--- src/rtl/des_pkg.sv ---
// Shared DES definitions: permutation index tables, rotation schedule,
// FSM state type, width constants and small helper functions.
// DES_ENCRYPT_MODE_EN: when defined, also provides the left-rotate helper
// used by the encrypt key schedule.
package des_pkg;

  localparam int BLOCK_W  = 64;
  localparam int HALF_W   = 32;
  localparam int KEY56_W  = 56;
  localparam int SUBKEY_W = 48;

  typedef enum logic [1:0] {
    IDLE  = 2'd0,
    ROUND = 2'd1,
    DONE  = 2'd2
  } des_state_e;

  // All tables list DES bit numbers (1 = MSB) in output order.
  localparam int IP_T [64] = '{
    58, 50, 42, 34, 26, 18, 10, 2,  60, 52, 44, 36, 28, 20, 12, 4,
    62, 54, 46, 38, 30, 22, 14, 6,  64, 56, 48, 40, 32, 24, 16, 8,
    57, 49, 41, 33, 25, 17,  9, 1,  59, 51, 43, 35, 27, 19, 11, 3,
    61, 53, 45, 37, 29, 21, 13, 5,  63, 55, 47, 39, 31, 23, 15, 7};

  localparam int FP_T [64] = '{
    40, 8, 48, 16, 56, 24, 64, 32,  39, 7, 47, 15, 55, 23, 63, 31,
    38, 6, 46, 14, 54, 22, 62, 30,  37, 5, 45, 13, 53, 21, 61, 29,
    36, 4, 44, 12, 52, 20, 60, 28,  35, 3, 43, 11, 51, 19, 59, 27,
    34, 2, 42, 10, 50, 18, 58, 26,  33, 1, 41,  9, 49, 17, 57, 25};

  localparam int E_T [48] = '{
    32,  1,  2,  3,  4,  5,   4,  5,  6,  7,  8,  9,
     8,  9, 10, 11, 12, 13,  12, 13, 14, 15, 16, 17,
    16, 17, 18, 19, 20, 21,  20, 21, 22, 23, 24, 25,
    24, 25, 26, 27, 28, 29,  28, 29, 30, 31, 32,  1};

  localparam int P_T [32] = '{
    16,  7, 20, 21, 29, 12, 28, 17,   1, 15, 23, 26,  5, 18, 31, 10,
     2,  8, 24, 14, 32, 27,  3,  9,  19, 13, 30,  6, 22, 11,  4, 25};

  localparam int PC1_T [56] = '{
    57, 49, 41, 33, 25, 17,  9,   1, 58, 50, 42, 34, 26, 18,
    10,  2, 59, 51, 43, 35, 27,  19, 11,  3, 60, 52, 44, 36,
    63, 55, 47, 39, 31, 23, 15,   7, 62, 54, 46, 38, 30, 22,
    14,  6, 61, 53, 45, 37, 29,  21, 13,  5, 28, 20, 12,  4};

  localparam int PC2_T [48] = '{
    14, 17, 11, 24,  1,  5,   3, 28, 15,  6, 21, 10,
    23, 19, 12,  4, 26,  8,  16,  7, 27, 20, 13,  2,
    41, 52, 31, 37, 47, 55,  30, 40, 51, 45, 33, 48,
    44, 49, 39, 56, 34, 53,  46, 42, 50, 36, 29, 32};

  // Per-round rotation amounts, rounds 1..16 at indices 0..15.
  localparam int SHIFT [16] = '{1, 1, 2, 2, 2, 2, 2, 2, 1, 2, 2, 2, 2, 2, 2, 1};

  // S-box table is 64 nibbles, row-major, first entry in the top nibble.
  // Row = {b[6], b[1]}, column = b[5:2].
  function automatic logic [4:1] sbox_lookup(input logic [255:0] tbl,
                                             input logic [6:1]   b);
    logic [255:0] sh;
    sh = tbl << {b[6], b[1], b[5:2], 2'b00};
    return sh[255:252];
  endfunction

  // Right rotation of a 28-bit key half by 1 or 2 (bit 28 is DES bit 1).
  function automatic logic [28:1] rotr28(input logic [28:1] v, input int n);
    return (n == 2) ? {v[2:1], v[28:3]} : {v[1], v[28:2]};
  endfunction

`ifdef DES_ENCRYPT_MODE_EN
  // Left rotation of a 28-bit key half by 1 or 2.
  function automatic logic [28:1] rotl28(input logic [28:1] v, input int n);
    return (n == 2) ? {v[26:1], v[28:27]} : {v[27:1], v[28]};
  endfunction
`endif

endpackage

--- src/rtl/des_f_func.sv ---
// DES round function f(R, K): E expansion, key mix, S-boxes, P permutation.
// Purely combinational.
module des_f_func
  import des_pkg::*;
(
  input  logic [HALF_W:1]   r,
  input  logic [SUBKEY_W:1] k,
  output logic [HALF_W:1]   f
);

  logic [SUBKEY_W:1] e_r;
  logic [SUBKEY_W:1] x;
  logic [HALF_W:1]   s;

  for (genvar j = 0; j < SUBKEY_W; j++) begin : g_e
    assign e_r[SUBKEY_W-j] = r[HALF_W+1-E_T[j]];
  end

  assign x = e_r ^ k;

  // Slice 1 (bits 48:43) feeds S-box 1, whose output lands in the top nibble.
  sbox1 u_sbox1 (.bin(x[48:43]), .bout(s[32:29]));
  sbox2 u_sbox2 (.bin(x[42:37]), .bout(s[28:25]));
  sbox3 u_sbox3 (.bin(x[36:31]), .bout(s[24:21]));
  sbox4 u_sbox4 (.bin(x[30:25]), .bout(s[20:17]));
  sbox5 u_sbox5 (.bin(x[24:19]), .bout(s[16:13]));
  sbox6 u_sbox6 (.bin(x[18:13]), .bout(s[12:9]));
  sbox7 u_sbox7 (.bin(x[12:7]),  .bout(s[8:5]));
  sbox8 u_sbox8 (.bin(x[6:1]),   .bout(s[4:1]));

  for (genvar j = 0; j < HALF_W; j++) begin : g_p
    assign f[HALF_W-j] = s[HALF_W+1-P_T[j]];
  end

endmodule

--- src/rtl/sbox1.sv ---
// DES S-box 1: Bin[6:1] -> Bout[4:1].
module sbox1
  import des_pkg::*;
(
  input  logic [6:1] bin,
  output logic [4:1] bout
);
  localparam logic [255:0] TABLE =
    256'hE4D12FB83A6C5907_0F74E2D1A6CB9538_41E8D62BFC973A50_FC8249175B3EA06D;
  assign bout = sbox_lookup(TABLE, bin);
endmodule

--- src/rtl/sbox2.sv ---
// DES S-box 2: Bin[6:1] -> Bout[4:1].
module sbox2
  import des_pkg::*;
(
  input  logic [6:1] bin,
  output logic [4:1] bout
);
  localparam logic [255:0] TABLE =
    256'hF18E6B34972DC05A_3D47F28EC01A69B5_0E7BA4D158C6932F_D8A13F42B67C05E9;
  assign bout = sbox_lookup(TABLE, bin);
endmodule

--- src/rtl/sbox3.sv ---
// DES S-box 3: Bin[6:1] -> Bout[4:1].
module sbox3
  import des_pkg::*;
(
  input  logic [6:1] bin,
  output logic [4:1] bout
);
  localparam logic [255:0] TABLE =
    256'hA09E63F51DC7B428_D709346A285ECBF1_D6498F30B12C5AE7_1AD069874FE3B52C;
  assign bout = sbox_lookup(TABLE, bin);
endmodule

--- src/rtl/sbox4.sv ---
// DES S-box 4: Bin[6:1] -> Bout[4:1].
module sbox4
  import des_pkg::*;
(
  input  logic [6:1] bin,
  output logic [4:1] bout
);
  localparam logic [255:0] TABLE =
    256'h7DE3069A1285BC4F_D8B56F03472C1AE9_A690CB7DF13E5284_3F06A1D8945BC72E;
  assign bout = sbox_lookup(TABLE, bin);
endmodule

--- src/rtl/sbox5.sv ---
// DES S-box 5: Bin[6:1] -> Bout[4:1].
module sbox5
  import des_pkg::*;
(
  input  logic [6:1] bin,
  output logic [4:1] bout
);
  localparam logic [255:0] TABLE =
    256'h2C417AB6853FD0E9_EB2C47D150FA3986_421BAD78F9C5630E_B8C71E2D6F09A453;
  assign bout = sbox_lookup(TABLE, bin);
endmodule

--- src/rtl/sbox6.sv ---
// DES S-box 6: Bin[6:1] -> Bout[4:1].
module sbox6
  import des_pkg::*;
(
  input  logic [6:1] bin,
  output logic [4:1] bout
);
  localparam logic [255:0] TABLE =
    256'hC1AF92680D34E75B_AF427C9561DE0B38_9EF528C3704A1DB6_432C95FABE17608D;
  assign bout = sbox_lookup(TABLE, bin);
endmodule

--- src/rtl/sbox7.sv ---
// DES S-box 7: Bin[6:1] -> Bout[4:1].
module sbox7
  import des_pkg::*;
(
  input  logic [6:1] bin,
  output logic [4:1] bout
);
  localparam logic [255:0] TABLE =
    256'h4B2EF08D3C975A61_D0B7491AE35C2F86_14BDC37EAF680592_6BD814A7950FE23C;
  assign bout = sbox_lookup(TABLE, bin);
endmodule

--- src/rtl/sbox8.sv ---
// DES S-box 8: Bin[6:1] -> Bout[4:1].
module sbox8
  import des_pkg::*;
(
  input  logic [6:1] bin,
  output logic [4:1] bout
);
  localparam logic [255:0] TABLE =
    256'hD2846FB1A93E50C7_1FD8A374C56B0E92_7B419CE206ADF358_21E74A8DFC90356B;
  assign bout = sbox_lookup(TABLE, bin);
endmodule

--- src/rtl/des_decrypt_core.sv ---
// Iterative DES decryption core: one Feistel round per clock, key schedule
// run backwards by rotating C/D right after each round.
// DES_ENCRYPT_MODE_EN: when defined, adds mode_enc; mode_enc=1 selects the
// forward (left-rotate) key schedule so the same datapath encrypts.
module des_decrypt_core
  import des_pkg::*;
#(
  parameter int NUM_ROUNDS = 16
) (
  input  logic               clk,
  input  logic               rst_n,
  input  logic               in_valid,
  output logic               in_ready,
  input  logic [BLOCK_W:1]   ciphertext,
  input  logic [BLOCK_W:1]   key,
`ifdef DES_ENCRYPT_MODE_EN
  input  logic               mode_enc,
`endif
  output logic               out_valid,
  input  logic               out_ready,
  output logic [BLOCK_W:1]   plaintext,
  output logic               busy
);

  localparam logic [3:0] LAST_RND = 4'(NUM_ROUNDS - 1);

  des_state_e        state_q, state_d;
  logic [HALF_W:1]   l_q, l_d, r_q, r_d;
  logic [KEY56_W:1]  cd_q, cd_d;
  logic [3:0]        rnd_q, rnd_d;
  logic              out_valid_q, out_valid_d;
  logic [BLOCK_W:1]  plaintext_q, plaintext_d;
`ifdef DES_ENCRYPT_MODE_EN
  logic              mode_q, mode_d;
  logic [KEY56_W:1]  cd_rotl;
`endif

  logic [BLOCK_W:1]  ip_blk;
  logic [KEY56_W:1]  pc1_key;
  logic [KEY56_W:1]  cd_use, cd_next;
  logic [SUBKEY_W:1] subkey;
  logic [HALF_W:1]   f_out, r_new;
  logic [BLOCK_W:1]  fp_in, fp_blk;
  logic [3:0]        shift_idx;
  logic              parity_unused;

  // Parity bits (DES bits 8,16,..,64) are dropped by PC1.
  assign parity_unused = ^{key[57], key[49], key[41], key[33],
                           key[25], key[17], key[9],  key[1]};

  for (genvar j = 0; j < BLOCK_W; j++) begin : g_ip
    assign ip_blk[BLOCK_W-j] = ciphertext[BLOCK_W+1-IP_T[j]];
  end

  for (genvar j = 0; j < KEY56_W; j++) begin : g_pc1
    assign pc1_key[KEY56_W-j] = key[BLOCK_W+1-PC1_T[j]];
  end

  // Key schedule: subkey from current C/D, then rotate back one schedule step.
  always_comb begin
    shift_idx = LAST_RND - rnd_q;
    cd_use    = cd_q;
    cd_next   = {rotr28(cd_q[56:29], SHIFT[shift_idx]),
                 rotr28(cd_q[28:1],  SHIFT[shift_idx])};
`ifdef DES_ENCRYPT_MODE_EN
    cd_rotl   = {rotl28(cd_q[56:29], SHIFT[rnd_q]),
                 rotl28(cd_q[28:1],  SHIFT[rnd_q])};
    if (mode_q) begin
      cd_use  = cd_rotl;
      cd_next = cd_rotl;
    end
`endif
  end

  for (genvar j = 0; j < SUBKEY_W; j++) begin : g_pc2
    assign subkey[SUBKEY_W-j] = cd_use[KEY56_W+1-PC2_T[j]];
  end

  des_f_func u_f_func (
    .r (r_q),
    .k (subkey),
    .f (f_out)
  );

  assign r_new = l_q ^ f_out;

  // Final round output is {R16, L16}: the last Feistel swap is undone.
  assign fp_in = {r_new, r_q};

  for (genvar j = 0; j < BLOCK_W; j++) begin : g_fp
    assign fp_blk[BLOCK_W-j] = fp_in[BLOCK_W+1-FP_T[j]];
  end

  // FSM next-state and register updates: accept, iterate rounds, hold result.
  always_comb begin
    state_d     = state_q;
    l_d         = l_q;
    r_d         = r_q;
    cd_d        = cd_q;
    rnd_d       = rnd_q;
    out_valid_d = out_valid_q;
    plaintext_d = plaintext_q;
`ifdef DES_ENCRYPT_MODE_EN
    mode_d      = mode_q;
`endif
    case (state_q)
      IDLE: begin
        if (in_valid) begin
          l_d     = ip_blk[64:33];
          r_d     = ip_blk[32:1];
          cd_d    = pc1_key;
          rnd_d   = '0;
          state_d = ROUND;
`ifdef DES_ENCRYPT_MODE_EN
          mode_d  = mode_enc;
`endif
        end
      end
      ROUND: begin
        l_d   = r_q;
        r_d   = r_new;
        cd_d  = cd_next;
        rnd_d = rnd_q + 4'd1;
        if (rnd_q == LAST_RND) begin
          plaintext_d = fp_blk;
          out_valid_d = 1'b1;
          state_d     = DONE;
        end
      end
      DONE: begin
        if (out_ready) begin
          out_valid_d = 1'b0;
          state_d     = IDLE;
        end
      end
      default: state_d = IDLE;
    endcase
  end

  // State, datapath and output registers; a reset discards any block in flight.
  always_ff @(posedge clk or negedge rst_n) begin
    if (!rst_n) begin
      state_q     <= IDLE;
      l_q         <= '0;
      r_q         <= '0;
      cd_q        <= '0;
      rnd_q       <= '0;
      out_valid_q <= 1'b0;
      plaintext_q <= '0;
`ifdef DES_ENCRYPT_MODE_EN
      mode_q      <= 1'b0;
`endif
    end else begin
      state_q     <= state_d;
      l_q         <= l_d;
      r_q         <= r_d;
      cd_q        <= cd_d;
      rnd_q       <= rnd_d;
      out_valid_q <= out_valid_d;
      plaintext_q <= plaintext_d;
`ifdef DES_ENCRYPT_MODE_EN
      mode_q      <= mode_d;
`endif
    end
  end

  assign in_ready  = (state_q == IDLE);
  assign busy      = (state_q != IDLE);
  assign out_valid = out_valid_q;
  assign plaintext = plaintext_q;

endmodule

--- config.mk ---
export PLATFORM = asap7
export DESIGN_NAME = des_decrypt_core
export DESIGN_NICKNAME = d
export VERILOG_FILES = /design/src/rtl/des_pkg.sv /design/src/rtl/des_f_func.sv /design/src/rtl/sbox1.sv /design/src/rtl/sbox2.sv /design/src/rtl/sbox3.sv /design/src/rtl/sbox4.sv /design/src/rtl/sbox5.sv /design/src/rtl/sbox6.sv /design/src/rtl/sbox7.sv /design/src/rtl/sbox8.sv /design/src/rtl/des_decrypt_core.sv
export SDC_FILE = /design/constraint.sdc
export NUM_CORES = 1
export LEC_CHECK = 0
export ABC_AREA = 1
export BUFFER_PORTS_ARGS = -buffer_cell BUFx3_ASAP7_75t_R
export CORE_ASPECT_RATIO = 0.6
export CORE_UTILIZATION = 45
export CORNER = WC
export DETAILED_ROUTE_END_ITERATION = 12
export GPL_ROUTABILITY_DRIVEN = 0
export PLACE_DENSITY = 0.79
export SYNTH_ARGS = -nofsm -noshare
export SYNTH_HDL_FRONTEND = slang
export SYNTH_HIERARCHICAL = 1
export SYNTH_MINIMUM_KEEP_SIZE = 0
export SYNTH_SLANG_ARGS = --single-unit
--- constraint.sdc ---
# times in ps, capacitances in fF
create_clock -name clk -period 490 [get_ports clk]
set_clock_uncertainty 20 [all_clocks]
set_input_delay 0 -clock clk [delete_from_list [all_inputs] [get_ports clk]]
set_output_delay 0 -clock clk [all_outputs]
set_load 2 [all_outputs]
==> results.md, run 1 <==
* Required @ worst endpoint at 554 ps
* Die Span Y at 20.66 um
* Worst Hold Class: input port to register
* IO buf count at 190
* Total CTS buffers at 17
* Synth cell types at 39
* RSZ-0062 raised after global routing: true
* Io pins at 199
* Post-Syn Instances at 2020
* Root buf cell: BUFx8
* Slew Limit Fails at 0
* Sequential area share after synthesis at 27.74%
* Synth warn at 41
* Ys flop type: DFFASRHQNx1
* FP Rows at 68
* Cell count after placement at 2819
* Routed M3 length at 3.682 mm
* Vias post-DR at 23783
* Crit start category: register
* R2R depth at 13
* Wire per inst at 2.209 um
* Final setup margin at -84.28 ps
* Slew @ Worst Pin at 226.2 ps
* Outcome: complete, but fails checks
* Placed cell area at 312.0 sq um
* Die ar. at 683.5 sq um
* Final Instance Count excl. Fillers at 3474
* Final period util at 117.2%
* Worst-case hold slack at 5.370 ps
* Mean post-synth cell area at 0.1292 sq um
* Critical Path Sink: r_q[26]
* Final setup vio count at 67
* Reg2reg start: r_q[7]
* FMAX at 1741 MHz
* Fin crit period at 574.3 ps
* Final hold vios at 0
* Number of global-route vias before repair at 22029
* Core Footprint at 570.1 sq um
* Layout Area Growth over Synthesis at 41.51%
* Wire length on M2 at 2.611 mm
* Share of layout cells above drive strength 1 at 49.17%
* Critical path fanouts, max at 5
* CP Launch Point: r_q[7]
* Post-Synthesis Cell Area at 261.0 sq um
* H-tree Lvls at 4
* Tot GR Track Use at 13.48%
* Via/cell ratio at 6.846
* CTS tree: done
* CP Class: register to register
* TritonRoute pass-1 iters at 4
* Async S/R FF share, synth at 100.0%
* Commonest cells after routing, fill and taps aside: BUFx2 (792), AOI21x1 (339), BUFx3 (310), OAI21x1 (263), NAND2x1 (210)
* Most common cell after layout, fill and taps aside: BUFx2
* FF-to-FF setup slack at -84 ps
* Gr ovfl total at 0
* CP Data Arrival Time at 638 ps
* Failing checks: negative setup slack
* Detailed Route WL at 7.675 mm
* Filler instances at 2570
* CTS sink count at 191
* Critical path endpoint category: register
* Final Util at 64.79%
* Finished Cell Area at 369.4 sq um
* DRC at 0
* Initial drt markers at 395
* CTS clk-pin slew, worst paths at 23 ps
* Die width at 33.09 um
* Reg2reg end: r_q[26]
* Global-route wire length before repair at 11.83 mm
* Slew HR at 29.32%
* Initial Utilization at 45.79%
* Synth Register Bits at 191
* M4 Wirelength at 1.241 mm
* Hpwl dp at 5.520 mm
* # Max-Cap Violations at 0
* Post-route ant nets at 0
* Ant diodes at 0
* Clk buf depth at 2
* Nets at 3424
* Largest net degree at the start of global routing at 72
* Clock Latency Late Sink at 123 ps
## synth_stat cells (39+ instances only)
| master | number | area (sq um) |
|---|---|---|
| NOR3x1 | 62 | 9.944 |
| XOR2x1 | 49 | 8.573 |
| OAI21x1 | 263 | 30.68 |
| XOR2x2 | 39 | 6.255 |
| AOI21x1 | 339 | 39.54 |
| AO21x1 | 63 | 5.511 |
| NOR2x1 | 104 | 9.098 |
| OA21x2 | 49 | 5.001 |
| BUFx2 | 64 | 4.666 |
| INVx1 | 207 | 9.054 |
| DFFASRHQNx1 | 191 | 72.40 |
| NAND2x1 | 226 | 19.77 |
| AND2x2 | 113 | 9.885 |
## metal layers
metal | track usage [%] | vias up | part of all wire [%]
M1 | - | 8853 | -
M2 | 32.53 | 12790 | 34
M7 | 0 | - | 0
M6 | 0 | 0 | 0.091
M4 | 5.267 | 160 | 16
M3 | 26.27 | 1978 | 48
M5 | 1.793 | 2 | 1.7
## registers in the layout, summed over array words and instances (netlist names)
signal / count
plaintext: 64
cd_q: 56
l_q: 32
r_q: 32
rnd_q: 4
state_q: 2
out_valid: 1
## through the flow
stage          setup WS [ps]  setup TNS (ps)
3_5_place_dp          -91.18           -4064
3_3_place_gp          -82.10           -3651
4_1_cts               -79.77           -3561
6_report              -84.28           -4158
5_1_grt               -99.08           -4944
2_1_floorplan         -70.37           -1848
## cell families (layout without fill, tap and decap cells)
kind of cell    Yosys count  count (layout)  share of synthesized area, %
compound gates          755             755                         33.06
simple gates            583             583                         22.69
buf+inv                 395            1487                         10.37
flops                   191             191                         27.74
xor+xnor                 95              96                         6.122
other cells               1             191                       0.01676
## worst min-delay path by stage
stage / cells past startpoint / to / from
floorplan: 0 / cd_q[10] / rst_n
global placement: 1 / plaintext[26] / rst_n
detailed placement: 1 / plaintext[26] / rst_n
CTS: 6 / state_q[0] / in_valid
global route: 6 / r_q[26] / ciphertext[56]
finish: 7 / cd_q[55] / key[16]
## timing repair
action / 4_1_cts / 5_1_grt
setup buffers: 53 / 31
pin swaps: 128 / 77
cloned: 3 / 0
setup endpoints to repair: 64 / 116
endpoints found under the hold margin: 248 / 0
hold buffers: 539 / 0
## worst max-delay path, cell delays in order (launching register included)
cell,delay (ps)
DFFASRHQNx1,99
INVx2,32
XOR2x1,62
BUFx6f,42
BUFx6f,26
NOR2x2,21
AOI21x1,27
NAND2x1,28
AOI21x1,23
NOR2x1,21
OAI21x1,27
XOR2x2,50
NAND2x1,18
AO22x1,40
## area by class of cell
type / instances / area (sq um) / area share, %
sequential: 191 / 72.40 / 19.60
tie: 191 / 8.354 / 2.262
clock inverter: 11 / 1.225 / 0.3316
inverter: 253 / 13.37 / 3.620
timing repair buffer: 1204 / 99.42 / 26.92
multi-input combinational: 1434 / 163.9 / 44.38
clock buffer: 19 / 5.686 / 1.539
tap: 171 / 4.986 / 1.350
Power of run 1 is not shown: default switching activity piles up to over one toggle a cycle in this logic, so the estimate is an artifact.
==> inputs of run 2 (changes only) <==
- CELL_PAD_IN_SITES_DETAIL_PLACEMENT: unset -> 2
- CELL_PAD_IN_SITES_GLOBAL_PLACEMENT: unset -> 2
- CORE_UTILIZATION: 45 -> 36
- PLACE_DENSITY: 0.79 -> 0.9
==> run 2 against run 1 <==
The flow still finishes with violations (negative setup slack). Final cell count up 1.8%. Sequential cell count unchanged. Global-route usage up 4.5 points. Clock-buffer cell count up 3. Via count up 20%. Utilization down 12 points. Critical path depth down 1. Wire length up 88%. Critical path type unchanged. Largest cell class unchanged.
==> results.md, run 2 (same netlist as run 1, synthesis figures left out) <==
* Failing checks: negative setup slack
* H-tree Lvls at 4 (unchanged)
* Initial Utilization at 36.63% (-9.2 points)
* Final Util at 52.65% (-12 points)
* Clk buf depth at 2 (unchanged)
* Final setup vio count at 124 (+85%)
* IO buf count at 190 (unchanged)
* Post-route ant nets at 0 (unchanged)
* TritonRoute pass-1 iters at 4 (unchanged)
* Nets at 3466 (+1.2%)
* FMAX at 1588 MHz (-8.8%)
* CTS sink count at 191 (unchanged)
* CTS clk-pin slew, worst paths at 28 ps (+6 ps)
* Commonest cells after routing, fill and taps aside: BUFx2 (829), AOI21x1 (339), BUFx3 (311), OAI21x1 (263), NAND2x1 (206)
* Initial drt markers at 478 (+21%)
* Max reg flops at 64 (unchanged)
* Most common cell after layout, fill and taps aside: BUFx2
* Final period util at 128.5% (+11 points)
* Tot GR Track Use at 17.94% (+4.5 points)
* Gr ovfl total at 0 (unchanged)
* FP Rows at 76 (+12%)
* Hpwl dp at 7.149 mm (+30%)
* Die width at 36.76 um (+11%)
* RSZ-0062 raised after global routing: true
* CTS tree: done
* Critical path endpoint category: register
* # Max-Cap Violations at 0 (unchanged)
* CP Data Arrival Time at 701 ps (+64 ps)
* Root buf cell: BUFx8
* Die Span Y at 22.86 um (+11%)
* Worst-case hold slack at 1.042 ps (-4.328 ps)
* Required @ worst endpoint at 562 ps (+8 ps)
* Global-route wire length before repair at 18.00 mm (+52%)
* Number of global-route vias before repair at 24931 (+13%)
* Final hold vios at 0 (unchanged)
* Vias post-DR at 28544 (+20%)
* Layout Area Growth over Synthesis at 43.73%
* Worst Hold Class: input port to register
* Share of layout cells above drive strength 1 at 50.52% (+1.4 points)
* Clock Latency Late Sink at 132 ps (+9 ps)
* CP Class: register to register
* Total CTS buffers at 17 (unchanged)
* DRC at 0 (unchanged)
* Slew HR at 15.04% (-14 points)
* Detailed Route WL at 14.43 mm (+88%)
* Io pins at 199 (unchanged)
* Crit start category: register
* TNS Setup at -8828 ps (-4670 ps)
* Slew Limit Fails at 0 (unchanged)
* Via/cell ratio at 8.068 (+18%)
* Dpl ws at -108.5 ps (-17.35 ps)
* Core Footprint at 712.5 sq um (+25%)
* Largest net degree at the start of global routing at 56 (-22%)
* Final setup margin at -139.8 ps (-55.48 ps)
* Filler instances at 4960 (+93%)
* Critical path fanouts, max at 4 (-1)
* Outcome: complete, but fails checks
* Ant diodes at 0 (unchanged)
* Multi-input gate area at 164.6 sq um (+0.43%)
* Slew @ Worst Pin at 271.9 ps (+45.69 ps)
* Fin crit period at 629.8 ps (+55.48 ps)
* Die ar. at 840.2 sq um (+23%)
* Wire per inst at 4.080 um (+85%)
* Register area at 72.40 sq um (unchanged)
-- run 2: area by class of cell --
class                      instances  area share (%)
timing repair inverter             1         0.02332
clock buffer                      22           1.593
multi-input combinational       1433           43.88
clock inverter                    10          0.3109
sequential                       191           19.30
tie                              191           2.227
inverter                         253           3.576
tap                              191           1.485
timing repair buffer            1246           27.61
-- run 2: per-layer routing --
metal	vias up	GRT usage [%]	wire length (um)
M2	16447	39.88	4755
M1	8932	-	-
M5	2	2.791	426
M4	335	5.613	1940
M3	2828	38.46	7310
M7	-	0.06626	0
M6	0	0	1
-- run 2: worst paths after layout --
| path | start | end | slack, ps | cells past startpoint |
|---|---|---|---|---|
| max in group asynchronous | rst_n | l_q[6] | 245 | 7 |
| hold / removal | key[21] | cd_q[30] | 1 | 7 |
| min in group asynchronous | rst_n | cd_q[18] | 31 | 6 |
| hold reg to reg | out_valid | out_valid | 74 | 1 |
| setup / recovery | cd_q[28] | r_q[6] | -140 | 12 |
| setup reg to reg | cd_q[28] | r_q[6] | -140 | 12 |
-- run 2: metrics by stage --
step / cells / area (sq um)
floorplan: 2210 / 270.7
global placement: 2849 / 313.5
detailed placement: 2849 / 313.5
CTS: 3476 / 367.2
global route: 3538 / 375.1
finish: 3538 / 375.1
-- run 2: timing repair --
action                                  CTS  global route
hold endpoints to repair                316             6
endpoints found under the setup margin   65           137
cloned                                    1             2
setup buffers                            45            65
hold buffers                            549             6
pin swaps                               139           125
-- run 2: critical path, cell delays in order, from the launching register on --
cell and delay [ps]:
DFFASRHQNx1 114, INVx2 32, XOR2x1 65, BUFx3 53
XOR2x2 51, NOR2x1 24, OAI21x1 21, OAI21x1 33
NAND2x1 23, NAND2x1 34, XOR2x2 54, NAND2x1 20
AO22x2 41
Power of run 2 is left out for the same reason.
